`config.mk`:
```
export PLATFORM = asap7
export DESIGN_NAME = wb_stage_flat
export DESIGN_NICKNAME = d
export VERILOG_FILES = /design/src/rtl/wb_stage_if.sv /design/src/rtl/wb_stage.sv /design/src/flat_wrapper.sv
export SDC_FILE = /design/constraint.sdc
export NUM_CORES = 1
export LEC_CHECK = 0
export ABC_AREA = 1
export BUFFER_PORTS_ARGS = -buffer_cell BUFx4_ASAP7_75t_R
export CORE_ASPECT_RATIO = 1.2
export CORE_MARGIN = 3
export CORE_UTILIZATION = 55
export CORNER = WC
export CTS_CLUSTER_SIZE = 20
export DETAILED_ROUTE_END_ITERATION = 10
export GPL_TIMING_DRIVEN = 1
export PLACE_DENSITY = 0.87
export SLEW_MARGIN = 20
export SYNTH_ARGS = -nofsm -noshare
export SYNTH_HDL_FRONTEND = slang
export SYNTH_SLANG_ARGS = --single-unit
```
`constraint.sdc`:
```
# times in ps, capacitances in fF
create_clock -name clk -period 1110 [get_ports clk]
set_input_delay 0 -clock clk [delete_from_list [all_inputs] [get_ports clk]]
set_output_delay 0 -clock clk [all_outputs]
set_load 0.5 [all_outputs]
```
`src/rtl/wb_stage_if.sv`:
```
// wb_stage_if: memory-stage offer/accept handshake plus the data-memory load response into wb_stage.
// With WB_DEBUG_TRACE_EN defined, the memory stage also supplies the instruction PC.
interface wb_stage_if #(
  parameter int DATA_W = 32,
  parameter int REG_AW = 5
);
  logic              m_valid;
  logic              m_ready;
  logic [REG_AW-1:0] m_wa;
  logic              m_we;
  logic [DATA_W-1:0] m_result;
  logic              m_is_load;
  logic [2:0]        m_load_type;
  logic [1:0]        m_addr_lo;
  logic              dresp_data_ok;
  logic [DATA_W-1:0] dresp_data;
`ifdef WB_DEBUG_TRACE_EN
  logic [31:0]       m_pc;
  modport master(output m_valid, m_wa, m_we, m_result, m_is_load, m_load_type, m_addr_lo,
                 dresp_data_ok, dresp_data, m_pc, input m_ready);
  modport slave(input m_valid, m_wa, m_we, m_result, m_is_load, m_load_type, m_addr_lo,
                dresp_data_ok, dresp_data, m_pc, output m_ready);
`else
  modport master(output m_valid, m_wa, m_we, m_result, m_is_load, m_load_type, m_addr_lo,
                 dresp_data_ok, dresp_data, input m_ready);
  modport slave(input m_valid, m_wa, m_we, m_result, m_is_load, m_load_type, m_addr_lo,
                dresp_data_ok, dresp_data, output m_ready);
`endif
endinterface

```
`src/rtl/wb_stage.sv`:
```
// wb_stage: MEM->WB stage driving the register-file write port, aligning load data and exposing bypass status.
// Defining WB_DEBUG_TRACE_EN adds the held PC and the debug_wb_* trace outputs.
module wb_stage #(
  parameter int DATA_W = 32,
  parameter int REG_AW = 5
) (
  input  logic              clk,
  input  logic              resetn,
  wb_stage_if.slave         m,
  output logic [REG_AW-1:0] wa3,
  output logic              write_enable,
  output logic [DATA_W-1:0] wd3,
  output logic              fwd_valid,
  output logic              fwd_pending,
  output logic [REG_AW-1:0] fwd_wa
`ifdef WB_DEBUG_TRACE_EN
  ,
  output logic [31:0]       debug_wb_pc,
  output logic [3:0]        debug_wb_rf_wen,
  output logic [4:0]        debug_wb_rf_wnum,
  output logic [31:0]       debug_wb_rf_wdata
`endif
);
  typedef enum logic [1:0] {IDLE, WAIT_DATA, COMMIT} state_t;
  state_t            state_q, state_d;
  logic [REG_AW-1:0] wa_q, wa_d;
  logic              we_q, we_d;
  logic [DATA_W-1:0] val_q, val_d;
  logic [2:0]        lt_q, lt_d;
  logic [1:0]        lo_q, lo_d;
  logic              accept;
  logic [7:0]        b;
  logic [15:0]       h;
  logic [DATA_W-1:0] aligned;
  assign m.m_ready = (state_q == IDLE) || (state_q == COMMIT);
  assign accept = m.m_valid && m.m_ready;
  always_comb begin
    b = m.dresp_data[{lo_q, 3'b000} +: 8];
    h = m.dresp_data[{lo_q[1], 4'b0000} +: 16];
    aligned = lt_q == 3'b000 ? {{24{b[7]}}, b} :
              lt_q == 3'b001 ? {{16{h[15]}}, h} :
              lt_q == 3'b100 ? {24'b0, b} :
              lt_q == 3'b101 ? {16'b0, h} : m.dresp_data;
  end
  // Accept only happens in IDLE/COMMIT, so it never races the load-data capture.
  always_comb begin
    state_d = state_q;
    wa_d    = wa_q;
    we_d    = we_q;
    val_d   = val_q;
    lt_d    = lt_q;
    lo_d    = lo_q;
    if (accept) begin
      wa_d    = m.m_wa;
      we_d    = m.m_we;
      val_d   = m.m_result;
      lt_d    = m.m_load_type;
      lo_d    = m.m_addr_lo;
      state_d = m.m_is_load ? WAIT_DATA : COMMIT;
    end else if (state_q == WAIT_DATA && m.dresp_data_ok) begin
      val_d   = aligned;
      state_d = COMMIT;
    end else if (state_q == COMMIT) begin
      state_d = IDLE;
    end
  end
  always_ff @(posedge clk or negedge resetn) begin
    if (!resetn) begin
      state_q <= IDLE;
      wa_q    <= '0;
      we_q    <= 1'b0;
      val_q   <= '0;
      lt_q    <= '0;
      lo_q    <= '0;
    end else begin
      state_q <= state_d;
      wa_q    <= wa_d;
      we_q    <= we_d;
      val_q   <= val_d;
      lt_q    <= lt_d;
      lo_q    <= lo_d;
    end
  end
  assign write_enable = (state_q == COMMIT) && we_q && (wa_q != '0);
  assign wa3          = wa_q;
  assign wd3          = val_q;
  assign fwd_valid    = write_enable;
  assign fwd_pending  = (state_q == WAIT_DATA) && we_q && (wa_q != '0);
  assign fwd_wa       = wa_q;
`ifdef WB_DEBUG_TRACE_EN
  logic [31:0] pc_q, pc_d;
  assign pc_d = accept ? m.m_pc : pc_q;
  always_ff @(posedge clk or negedge resetn) begin
    if (!resetn) pc_q <= '0;
    else pc_q <= pc_d;
  end
  assign debug_wb_pc       = pc_q;
  assign debug_wb_rf_wen   = {4{write_enable}};
  assign debug_wb_rf_wnum  = wa3;
  assign debug_wb_rf_wdata = wd3;
`endif
endmodule

```
`src/flat_wrapper.sv`:
```
// flat-port wrapper written by rule: the top's interface ports become plain ports
module wb_stage_flat 
#(
  parameter int DATA_W = 32,
  parameter int REG_AW = 5
)
  (clk, resetn, wa3, write_enable, wd3, fwd_valid, fwd_pending, fwd_wa, m_m_valid, m_m_wa, m_m_we, m_m_result, m_m_is_load, m_m_load_type, m_m_addr_lo, m_dresp_data_ok, m_dresp_data, m_m_ready);
  wb_stage_if #(.DATA_W(DATA_W), .REG_AW(REG_AW)) m_i ();
  input  logic clk;
  input  logic resetn;
  output logic [REG_AW-1:0] wa3;
  output logic write_enable;
  output logic [DATA_W-1:0] wd3;
  output logic fwd_valid;
  output logic fwd_pending;
  output logic [REG_AW-1:0] fwd_wa;
  input wire logic [$bits(m_i.m_valid)-1:0] m_m_valid;
  input wire logic [$bits(m_i.m_wa)-1:0] m_m_wa;
  input wire logic [$bits(m_i.m_we)-1:0] m_m_we;
  input wire logic [$bits(m_i.m_result)-1:0] m_m_result;
  input wire logic [$bits(m_i.m_is_load)-1:0] m_m_is_load;
  input wire logic [$bits(m_i.m_load_type)-1:0] m_m_load_type;
  input wire logic [$bits(m_i.m_addr_lo)-1:0] m_m_addr_lo;
  input wire logic [$bits(m_i.dresp_data_ok)-1:0] m_dresp_data_ok;
  input wire logic [$bits(m_i.dresp_data)-1:0] m_dresp_data;
  output wire logic [$bits(m_i.m_ready)-1:0] m_m_ready;
  assign m_i.m_valid = m_m_valid;
  assign m_i.m_wa = m_m_wa;
  assign m_i.m_we = m_m_we;
  assign m_i.m_result = m_m_result;
  assign m_i.m_is_load = m_m_is_load;
  assign m_i.m_load_type = m_m_load_type;
  assign m_i.m_addr_lo = m_m_addr_lo;
  assign m_i.dresp_data_ok = m_dresp_data_ok;
  assign m_i.dresp_data = m_dresp_data;
  assign m_m_ready = m_i.m_ready;
  wb_stage #(.DATA_W(DATA_W), .REG_AW(REG_AW)) u_core (.clk(clk), .resetn(resetn), .m(m_i), .wa3(wa3), .write_enable(write_enable), .wd3(wd3), .fwd_valid(fwd_valid), .fwd_pending(fwd_pending), .fwd_wa(fwd_wa));
endmodule
```
`asap7_excerpts/config.mk`:
```
# Excerpt of asap7/config.mk
# A value set with ?= is a default, which the design's own settings replace.
export DONT_USE_CELLS          = *x1p*_ASAP7* *xp*_ASAP7*
export DONT_USE_CELLS          += SDF* ICG*
export IO_PLACER_H             ?= M4
export IO_PLACER_V             ?= M5
export MIN_ROUTING_LAYER       ?= M2
export MIN_CLK_ROUTING_LAYER   ?= M4
export MAX_ROUTING_LAYER       ?= M7
```
`asap7_excerpts/tech.lef`:
```
# Excerpt of asap7/lef/asap7_tech_1x_201209.lef
LAYER M2
  TYPE ROUTING ;
  DIRECTION HORIZONTAL ;
  WIDTH 0.018 ;
  PITCH 0.045 0.036 ;
END M2
LAYER M3
  TYPE ROUTING ;
  DIRECTION VERTICAL ;
  PITCH 0.036 ;
  WIDTH 0.018 ;
END M3
LAYER M4
  TYPE ROUTING ;
  DIRECTION HORIZONTAL ;
  PITCH 0.048 ;
  WIDTH 0.024 ;
END M4
LAYER M5
  TYPE ROUTING ;
  DIRECTION VERTICAL ;
  PITCH 0.048 ;
  WIDTH 0.024 ;
END M5
LAYER M6
  TYPE ROUTING ;
  DIRECTION HORIZONTAL ;
  PITCH 0.064 ;
  WIDTH 0.032 ;
END M6
LAYER M7
  TYPE ROUTING ;
  DIRECTION VERTICAL ;
  PITCH 0.064 ;
  WIDTH 0.032 ;
  TYPE ROUTING ;
  DIRECTION VERTICAL ;
END M7
# Excerpt of asap7/lef/asap7sc7p5t_28_R_1x_220121a.lef
SITE asap7sc7p5t
  CLASS CORE ;
  SIZE 0.054 BY 0.270 ;
END asap7sc7p5t
```
`asap7_excerpts/setRC.tcl`:
```
# Excerpt of asap7/setRC.tcl
# Resistance in kohm and capacitance in fF, per um of wire. Final timing uses extracted values instead.
set_layer_rc -layer M2 -resistance 4.62311E-02 -capacitance 1.84542E-01
set_layer_rc -layer M3 -resistance 3.63251E-02 -capacitance 1.53955E-01
set_layer_rc -layer M4 -resistance 2.03083E-02 -capacitance 1.89434E-01
set_layer_rc -layer M5 -resistance 1.93005E-02 -capacitance 1.71593E-01
set_layer_rc -layer M6 -resistance 1.18619E-02 -capacitance 1.76146E-01
set_layer_rc -layer M7 -resistance 1.25311E-02 -capacitance 1.47030E-01
set_wire_rc -signal -resistance 3.23151E-02 -capacitance 1.73323E-01
set_wire_rc -clock -resistance 5.13971E-02 -capacitance 1.44549E-01
```
`asap7_excerpts/cells.lib`:
```
/* An excerpt, not the whole library; the values are those that the flow read. Cells: for some kinds
   of gate, the type with the most total area after synthesis of run 1. It also covers part of the
   worst setup path after layout of run 1. Delay tables are given for some arcs of that path, cut to
   the rows and columns near its slews and loads. Of an arc's conditions, only those that set its
   delay on the path are kept. All files have the units and conditions of the first. Other cells,
   attributes and tables are omitted. */
/* asap7/lib/NLDM/asap7sc7p5t_AO_RVT_SS_nldm_211120.lib.gz */
library (asap7sc7p5t_AO_RVT_SS_nldm_211120) {
  delay_model : table_lookup;
  capacitive_load_unit (1,ff);
  leakage_power_unit : "1pW";
  time_unit : "1ps";
  voltage_unit : "1V";
  nom_temperature : 100;
  nom_voltage : 0.63;
  operating_conditions (PVT_0P63V_100C) {
    process : 1;
    temperature : 100;
    voltage : 0.63;
  }
  lu_table_template (delay_template_7x7_x1) {
    variable_1 : input_net_transition;
    variable_2 : total_output_net_capacitance;
  }
  cell (AOI21x1_ASAP7_75t_R) {
    area : 0.11664;
    leakage_power () {
      value : 1808.77;
    }
    pin (Y) {
      direction : output;
      function : "(!A1 * !B) + (!A2 * !B)";
      max_capacitance : 23.04;
      timing () {
        related_pin : "B";
        timing_sense : negative_unate;
        timing_type : combinational;
        when : "(A1 * !A2)";
        cell_rise (delay_template_7x7_x1) {
          index_1 ("10, 20");
          index_2 ("0.72, 1.44");
          values ( \
            "16.4854, 21.2389", \
            "19.4792, 24.1901" \
          );
        }
      }
    }
    pin (A1) {
      direction : input;
      capacitance : 1.02945;
    }
    pin (A2) {
      direction : input;
      capacitance : 0.885352;
    }
    pin (B) {
      direction : input;
      capacitance : 1.06635;
    }
  }
}
/* asap7/lib/NLDM/asap7sc7p5t_INVBUF_RVT_SS_nldm_220122.lib.gz */
library (asap7sc7p5t_INVBUF_RVT_SS_nldm_211120) {
  lu_table_template (delay_template_7x7_x1) {
    variable_1 : input_net_transition;
    variable_2 : total_output_net_capacitance;
  }
  cell (BUFx2_ASAP7_75t_R) {
    area : 0.0729;
    pin (Y) {
      direction : output;
      function : "A";
      max_capacitance : 92.16;
      timing () {
        related_pin : "A";
        timing_sense : positive_unate;
        timing_type : combinational;
        cell_fall (delay_template_7x7_x1) {
          index_1 ("40, 80, 160");
          index_2 ("1.44, 2.88");
          values ( \
            "39.9892, 44.6455", \
            "51.0861, 56.051", \
            "65.5947, 71.0918" \
          );
        }
      }
    }
    pin (A) {
      direction : input;
      capacitance : 0.5065;
    }
  }
}
/* asap7/lib/NLDM/asap7sc7p5t_OA_RVT_SS_nldm_211120.lib.gz */
library (asap7sc7p5t_OA_RVT_SS_nldm_211120) {
  lu_table_template (delay_template_7x7_x1) {
    variable_1 : input_net_transition;
    variable_2 : total_output_net_capacitance;
  }
  cell (OAI22x1_ASAP7_75t_R) {
    area : 0.1458;
    leakage_power () {
      value : 2409.13;
    }
    pin (Y) {
      direction : output;
      function : "(!A1 * !A2) + (!B1 * !B2)";
      max_capacitance : 46.08;
      timing () {
        related_pin : "B1";
        timing_sense : negative_unate;
        timing_type : combinational;
        when : "(A1 * !A2 * !B2)";
        cell_fall (delay_template_7x7_x1) {
          index_1 ("160, 320");
          index_2 ("0.72, 1.44");
          values ( \
            "37.0159, 43.4213", \
            "48.9061, 57.4757" \
          );
        }
      }
    }
    pin (A1) {
      direction : input;
      capacitance : 0.986373;
    }
    pin (A2) {
      direction : input;
      capacitance : 1.12479;
    }
    pin (B1) {
      direction : input;
      capacitance : 0.900174;
    }
    pin (B2) {
      direction : input;
      capacitance : 1.03847;
    }
  }
}
/* asap7/lib/NLDM/asap7sc7p5t_SEQ_RVT_SS_nldm_220123.lib */
library (asap7sc7p5t_SEQ_RVT_SS_nldm_220123) {
  lu_table_template (delay_template_7x7) {
    variable_1 : input_net_transition;
    variable_2 : total_output_net_capacitance;
  }
  cell (DFFASRHQNx1_ASAP7_75t_R) {
    area : 0.37908;
    leakage_power () {
      value : 4004.39;
    }
    pin (QN) {
      direction : output;
      function : "IQN";
      max_capacitance : 46.08;
      timing () {
        related_pin : "CLK";
        timing_sense : non_unate;
        timing_type : rising_edge;
        cell_fall (delay_template_7x7) {
          index_1 ("40, 80");
          index_2 ("2.88, 5.76, 11.52");
          values ( \
            "116.347, 136.878, 169.595", \
            "127.4, 147.952, 180.674" \
          );
        }
      }
    }
    pin (CLK) {
      direction : input;
      capacitance : 0.433982;
    }
    pin (D) {
      direction : input;
      capacitance : 0.527811;
    }
    pin (RESETN) {
      direction : input;
      capacitance : 0.704025;
    }
    pin (SETN) {
      direction : input;
      capacitance : 1.02641;
    }
    ff (IQN,IQNN) {
      clear : "!SETN";
      clocked_on : "CLK";
      next_state : "!D";
      preset : "!RESETN";
    }
  }
}
```
Use of the excerpt's cells after synthesis of run 1
Instances and area
  DFFASRHQNx1: number 45, total area 17.059 sq um
  AOI21x1: number 36, total area 4.199 sq um
  OAI22x1: number 24, total area 3.499 sq um
  BUFx2: number 21, total area 1.531 sq um
  other types (23): number 233, total area 19.858 sq um
  all cells: number 359, total area 46.146 sq um

Worst setup path after layout of run 1, arc by arc
Extracted parasitics: loads include the wires, and delays are computed at the effective capacitance, not at the whole load.
Start of the path
  kind: register to register
  clock arrival at the launching flip-flop: 85.1 ps
Arc by arc
  DFFASRHQNx1: pins CLK to QN, edge in and out rise to fall, input wire delay 0.0 ps, input slew 67.2 ps, fanout 14, load capacitance 10.75 fF, arc delay 172.2 ps, output arrival 257.3 ps
  INVx2: pins A to Y, edge in and out fall to rise, input wire delay 1.2 ps, input slew 140.4 ps, fanout 4, load capacitance 3.14 fF, arc delay 44.9 ps, output arrival 303.4 ps
  AND3x2: pins A to Y, edge in and out rise to rise, input wire delay 0.3 ps, input slew 57.5 ps, fanout 2, load capacitance 3.13 fF, arc delay 62.0 ps, output arrival 365.7 ps
  NOR2x2: pins B to Y, edge in and out rise to fall, input wire delay 0.4 ps, input slew 35.4 ps, fanout 24, load capacitance 22.06 fF, arc delay 70.2 ps, output arrival 436.2 ps
  INVx3: pins A to Y, edge in and out fall to rise, input wire delay 3.3 ps, input slew 130.6 ps, fanout 41, load capacitance 36.57 fF, arc delay 127.0 ps, output arrival 566.5 ps
  OAI22x1: pins B1 to Y, edge in and out rise to fall, input wire delay 5.3 ps, input slew 199.5 ps, fanout 1, load capacitance 0.70 fF, arc delay 39.7 ps, output arrival 611.5 ps
  BUFx2: pins A to Y, edge in and out fall to fall, input wire delay 0.1 ps, input slew 50.9 ps, fanout 1, load capacitance 1.22 fF, arc delay 42.3 ps, output arrival 653.8 ps
  AOI21x1: pins B to Y, edge in and out fall to rise, input wire delay 0.1 ps, input slew 14.8 ps, fanout 1, load capacitance 0.72 fF, arc delay 17.9 ps, output arrival 671.9 ps
  BUFx2: pins A to Y, edge in and out rise to rise, input wire delay 0.1 ps, input slew 36.1 ps, fanout 1, load capacitance 0.92 fF, arc delay 33.4 ps, output arrival 705.4 ps
At the end point
  arrival: 705.5 ps
  required time: 1167.8 ps
  path slack: 462.3 ps

==> results of run 1 <==
[state kept, by name (all words and copies together) (netlist names)]
name	count
u_core.lt_q	3
u_core.wd3	32
u_core.state_q	2
u_core.we_q	1
u_core.fwd_wa	5
u_core.lo_q	2
[area by class of cell]
| class | count | share of cell area (%) |
|---|---|---|
| multi-input cells | 219 | 32.7 |
| flip-flops and latches | 45 | 23.5 |
| clock inverters | 2 | 0.241 |
| inverters | 68 | 4.32 |
| well taps | 72 | 2.89 |
| clock buffers | 6 | 0.602 |
| repair buffers | 278 | 33.0 |
| tie cells | 45 | 2.71 |
[where the power goes]
part	internal, µW	switching, µW	total, µW
combinational	115	110	226
clock	5.10	12.6	17.7
sequential	67.5	13.1	80.7
total	188	136	324
[cell families (layout without fill, tap and decap cells)]
| group | Yosys count | after routing | synth area share [%] |
|---|---|---|---|
| AND/OR/NAND/NOR | 96 | 96 | 19.0 |
| AO/OA/AOI/OAI | 123 | 123 | 32.5 |
| flip-flops | 45 | 45 | 37.0 |
| other | 1 | 45 | 0.0948 |
| buffers and inverters | 94 | 354 | 11.4 |
[layer usage]
metal	up-vias	global-route usage (%)	share of wire [%]
M7	-	0	0
M5	0	4.06	8.9
M2	2436	13.3	27
M1	1753	-	-
M3	418	16.6	49
M4	94	4.76	15
M6	0	0	0
[path summary, 6_finish.rpt]
kind / from / to / slack (ps) / depth (start not counted)
max: u_core.state_q[0] / u_core.wd3[13] / 462 / 8
min: resetn / u_core.wd3[21] / 2 / 5
max reg2reg: u_core.state_q[0] / u_core.wd3[13] / 462 / 8
min reg2reg: u_core.we_q / u_core.we_q / 102 / 2
max in group asynchronous: resetn / u_core.wd3[14] / 1055 / 5
min in group clk: m_m_valid / u_core.fwd_wa[3] / 5 / 4
[worst max-delay path, cell delays in order, from the launching register on]
cell and delay (ps):
DFFASRHQNx1 172, INVx2 45, AND3x2 62, NOR2x2 70, INVx3 127, OAI22x1 40
BUFx2 42, AOI21x1 18, BUFx2 33
[per-stage QoR]
| stage | instances | hold WS [ps] | power [µW] |
|---|---|---|---|
| 2_1_floorplan | 403 | -28.2 | 217 |
| 3_3_place_gp | 575 | 42.0 | 264 |
| 3_5_place_dp | 575 | 42.3 | 266 |
| 4_1_cts | 700 | -37.1 | 311 |
| 5_1_grt | 735 | -0.345 | 337 |
| 6_report | 735 | 1.69 | 324 |
[placed cells by master, fill, tap and decap left out, types with 12 or more instances in the layout]
cell type	instances
AOI21x1	36
INVx1	62
TIEHIx1	45
AO21x1	28
NOR2x1	14
BUFx4	125
NAND2x1	31
AND3x1	32
OAI22x1	24
DFFASRHQNx1	45
BUFx2	158
OAI21x1	12
[repair_timing]
item / in CTS / in global routing
endpoints found under the hold margin: 90 / 17
setup endpoints to repair: 0 / 0
hold buffers: 117 / 35
==> impl_metrics.tcl, run 1 <==
set metrics [dict create \
    outcome "finished clean" \
    grt_pass1_wl_um 2340 \
    grt-ovfl-total 0 \
    route.detailed.wl_per_inst_um 2.23 \
    clkLatencyLatePin_ps 85 \
    dp_slack_ps 521 \
    worstSetupPathType "flip-flop to flip-flop" \
    synth_area_leaders "DFFASRHQNx1, AOI21x1, OAI22x1, AND3x1, INVx1" \
    ir_drop_mv 1.68 \
    syn_inst 359 \
    fin_crit_ps 648 \
    start_util_pct 57.1 \
    rows 36 \
    dpl.hpwl_um 1090 \
    finalHoldViolations 0 \
    wl_m2_um 436 \
    n_antenna_cell 0 \
    p_leak_uw 0.742 \
    drt_wl_total_um 1640 \
    post-synth-top-count-cell "INVx1" \
    crit_path_end_kind "flip-flop" \
    synth_area_um2 46.1 \
    antenna_left 0 \
    cts_buffer_depth 2 \
    yosys.area.top_type_share_pct 37.0 \
    numCtsBuffers 5 \
    die_h_um 16.0 \
    drive_above_1_share_pct 48.3 \
    nets 742 \
    seq_area_um2 17.1 \
    cts-root-buf "BUFx2" \
    synth_flop_cell "DFFASRHQNx1" \
    worst_slew_pin_slew_ps 215 \
    crit_arrival_ps 706 \
    yosys_warnings 1 \
    port_buffers 125 \
    hold_class "input pin to async pin" \
    rsz0062_at_grt "false" \
    startpoint_type "flip-flop" \
    drv_slew 0 \
    avgSynthCellArea_um2 0.129 \
    fillers 273 \
    via_per_inst 6.40 \
    post-cts-setup-buffers 0 \
    multiInputGateArea_um2 23.8 \
    ioPinCount 126 \
    fin_crit_sh_pct 58.4 \
    clk_pin_slew_ps 68 \
    placed_area_um2 60.9 \
    worst-path-max-fanout 41 \
    htree_num_levels 2 \
    fin_ws_ps 462 \
    synth.distinct_cells 27 \
    p_per_area_nw_per_um2 4460 \
    cts_tree "built" \
    grt.total_usage_pct 7.94 \
    final_area_um2 72.6 \
    seq_area_frac_synth_pct 37.0 \
    vias 4701 \
    crit_required_ps 1168 \
    dr_wl_m4_um 249 \
    grt_max_degree 46 \
    drc_errors 0 \
    grt_pass1_vias 4226 \
    fmax_mhz 1540 \
    m3WireLength_um 807 \
    ys_async_sr_fraction_pct 100 \
    relSlewSlack_pct 32.7 \
    ys_seq_elements 45 \
    maxCapViolations 0 \
    dieArea_um2 230 \
    cts.sinks 45 \
    area_delta_synth_final_pct 57.4 \
    tns_ps 0 \
    utilization_pct 89.9 \
    synth_commonest_cells "INVx1, DFFASRHQNx1, AOI21x1" \
    setup_viol 0 \
    place_congestion 0.520 \
    core_area_um2 80.8 \
    drt_iter0_markers 142 \
    synth_area_leader_cell "DFFASRHQNx1" \
    clock_skew_ps 9.96 \
    drt-pass1-iter-count 6 \
    die_w_um 14.4 \
]
Note: power is estimated with default switching activity, not from simulation.
==> run 2, diff against run 1 <==
- CORE_UTILIZATION: 55 -> 47
- PLACE_DENSITY: 0.87 -> 0.79
- clock period: 1110 -> 545 ps (I/O delays scaled with it)
==> impl_metrics.tcl, run 2 (synthesis gave the netlist of run 1 again) <==
set metrics [dict create \
    outcome "finished clean" \
    grt.total_usage_pct 7.11 \
    drive_above_1_share_pct 48.8 \
    layout_commonest_cell "BUFx2" \
    die_h_um 16.9 \
    crit_required_ps 605 \
    drt-pass1-iter-count 6 \
    route.detailed.wl_per_inst_um 2.08 \
    clk_pin_slew_ps 64 \
    nets 750 \
    worst_slew_pin_slew_ps 170 \
    r2r_start "u_core.state_q[0]" \
    grt_pass1_vias 4281 \
    grt-ovfl-total 0 \
    rr_endpoint "u_core.wd3[2]" \
    p_leak_uw 0.762 \
    wl_m2_um 480 \
    m3WireLength_um 724 \
    drt_iter0_markers 92 \
    crit_start "u_core.state_q[0]" \
    fin_crit_ps 492 \
    drc_errors 0 \
    cts-root-buf "BUFx2" \
    post-cts-setup-buffers 0 \
    antenna_left 0 \
    htree_num_levels 2 \
    cts_tree "built" \
    place_congestion 0.528 \
    rows 39 \
    drv_slew 0 \
    area_delta_synth_final_pct 59.3 \
    relSlewSlack_pct 46.8 \
    crit_arrival_ps 552 \
    largest_reg_flops 32 \
    die_w_um 15.0 \
    ioPinCount 126 \
    cts.sinks 45 \
    endpoint "u_core.wd3[2]" \
    start_util_pct 48.6 \
    fmax_mhz 2030 \
    maxCapViolations 0 \
    drt_wl_total_um 1560 \
    mostFrequentLayoutCells "BUFx2, BUFx4, INVx1" \
    hold_class "input pin to flip-flop" \
    clock_skew_ps 10.0 \
    dp_slack_ps 124 \
    via_per_inst 6.19 \
    r2r_cells 8 \
    vias 4630 \
    dieArea_um2 254 \
    fin_crit_sh_pct 90.2 \
    finalHoldViolations 0 \
    fin_ws_ps 53.4 \
    grt_max_degree 46 \
    crit_path_end_kind "flip-flop" \
    p_per_area_nw_per_um2 8860 \
    tns_ps 0 \
    worst-path-max-fanout 23 \
    ff2ff_setup_slack_ps 53 \
    worstSetupPathType "flip-flop to flip-flop" \
    grt_pass1_wl_um 2310 \
    startpoint_type "flip-flop" \
    dpl.hpwl_um 1140 \
    numCtsBuffers 5 \
    dr_wl_m4_um 251 \
    setup_viol 0 \
    port_buffers 125 \
    rsz0062_at_grt "false" \
    n_antenna_cell 0 \
    core_area_um2 95.0 \
    ir_drop_mv 3.10 \
    clkLatencyLatePin_ps 85 \
    cts_buffer_depth 2 \
]
-- run 2: cell type report --
cell class / instances / area (µm²)
clock buffer: 6 / 0.569
clock inverter: 1 / 0.0729
fill: 430 / 21.5
inverter: 68 / 3.12
multi-input combinational: 219 / 23.8
sequential: 45 / 17.1
tap: 78 / 2.27
tie: 45 / 1.97
timing repair buffer: 286 / 24.7
-- run 2: routing by layer --
metal	vias to the layer above	share of wire, %	global-route usage (%)
M3	392	47	13.7
M4	86	16	4.70
M7	-	0	0
M1	1768	-	-
M5	2	6.3	2.85
M2	2382	31	13.6
M6	0	0	0
-- run 2: through the flow --
step	total power [µW]	hold slack, ps	util [%]	cell area, µm²	std cells
3_5_place_dp	547	42.4	65.0	61.7	589
4_1_cts	633	-27.2	75.0	71.2	717
5_1_grt	680	0.700	77.4	73.5	748
2_1_floorplan	442	-28.2	-	48.1	403
6_report	651	5.28	77.4	73.5	748
3_3_place_gp	542	42.7	65.0	61.7	589
-- run 2: how the worst min path moves through the flow --
stage / from / end / slack (ps) / cells after the start
after floorplan: resetn / u_core.fwd_wa[0] / -28 / 0
after global placement: resetn / u_core.wd3[29] / 43 / 1
after detailed placement: resetn / u_core.wd3[18] / 42 / 1
after global routing: m_dresp_data[6] / u_core.wd3[6] / 0.7 / 5
after CTS: m_m_result[2] / u_core.wd3[2] / -27 / 4
final: m_dresp_data[13] / u_core.wd3[13] / 5 / 5
-- run 2: timing repair --
action / CTS / global route
endpoints found under the setup margin: 0 / 0
hold endpoints to repair: 90 / 13
hold buffers: 121 / 31
-- run 2: critical path, stage by stage (launching register included) --
cell	delay [ps]
DFFASRHQNx1	122
INVx2	32
AND3x2	57
NOR2x2	21
BUFx2	84
AO221x1	66
BUFx2	32
OAI21x1	17
BUFx2	29
-- run 2: power by group --
| part | internal [µW] | switching, µW |
|---|---|---|
| clock network | 14.1 | 24.3 |
| registers | 137 | 20.0 |
| logic | 231 | 224 |
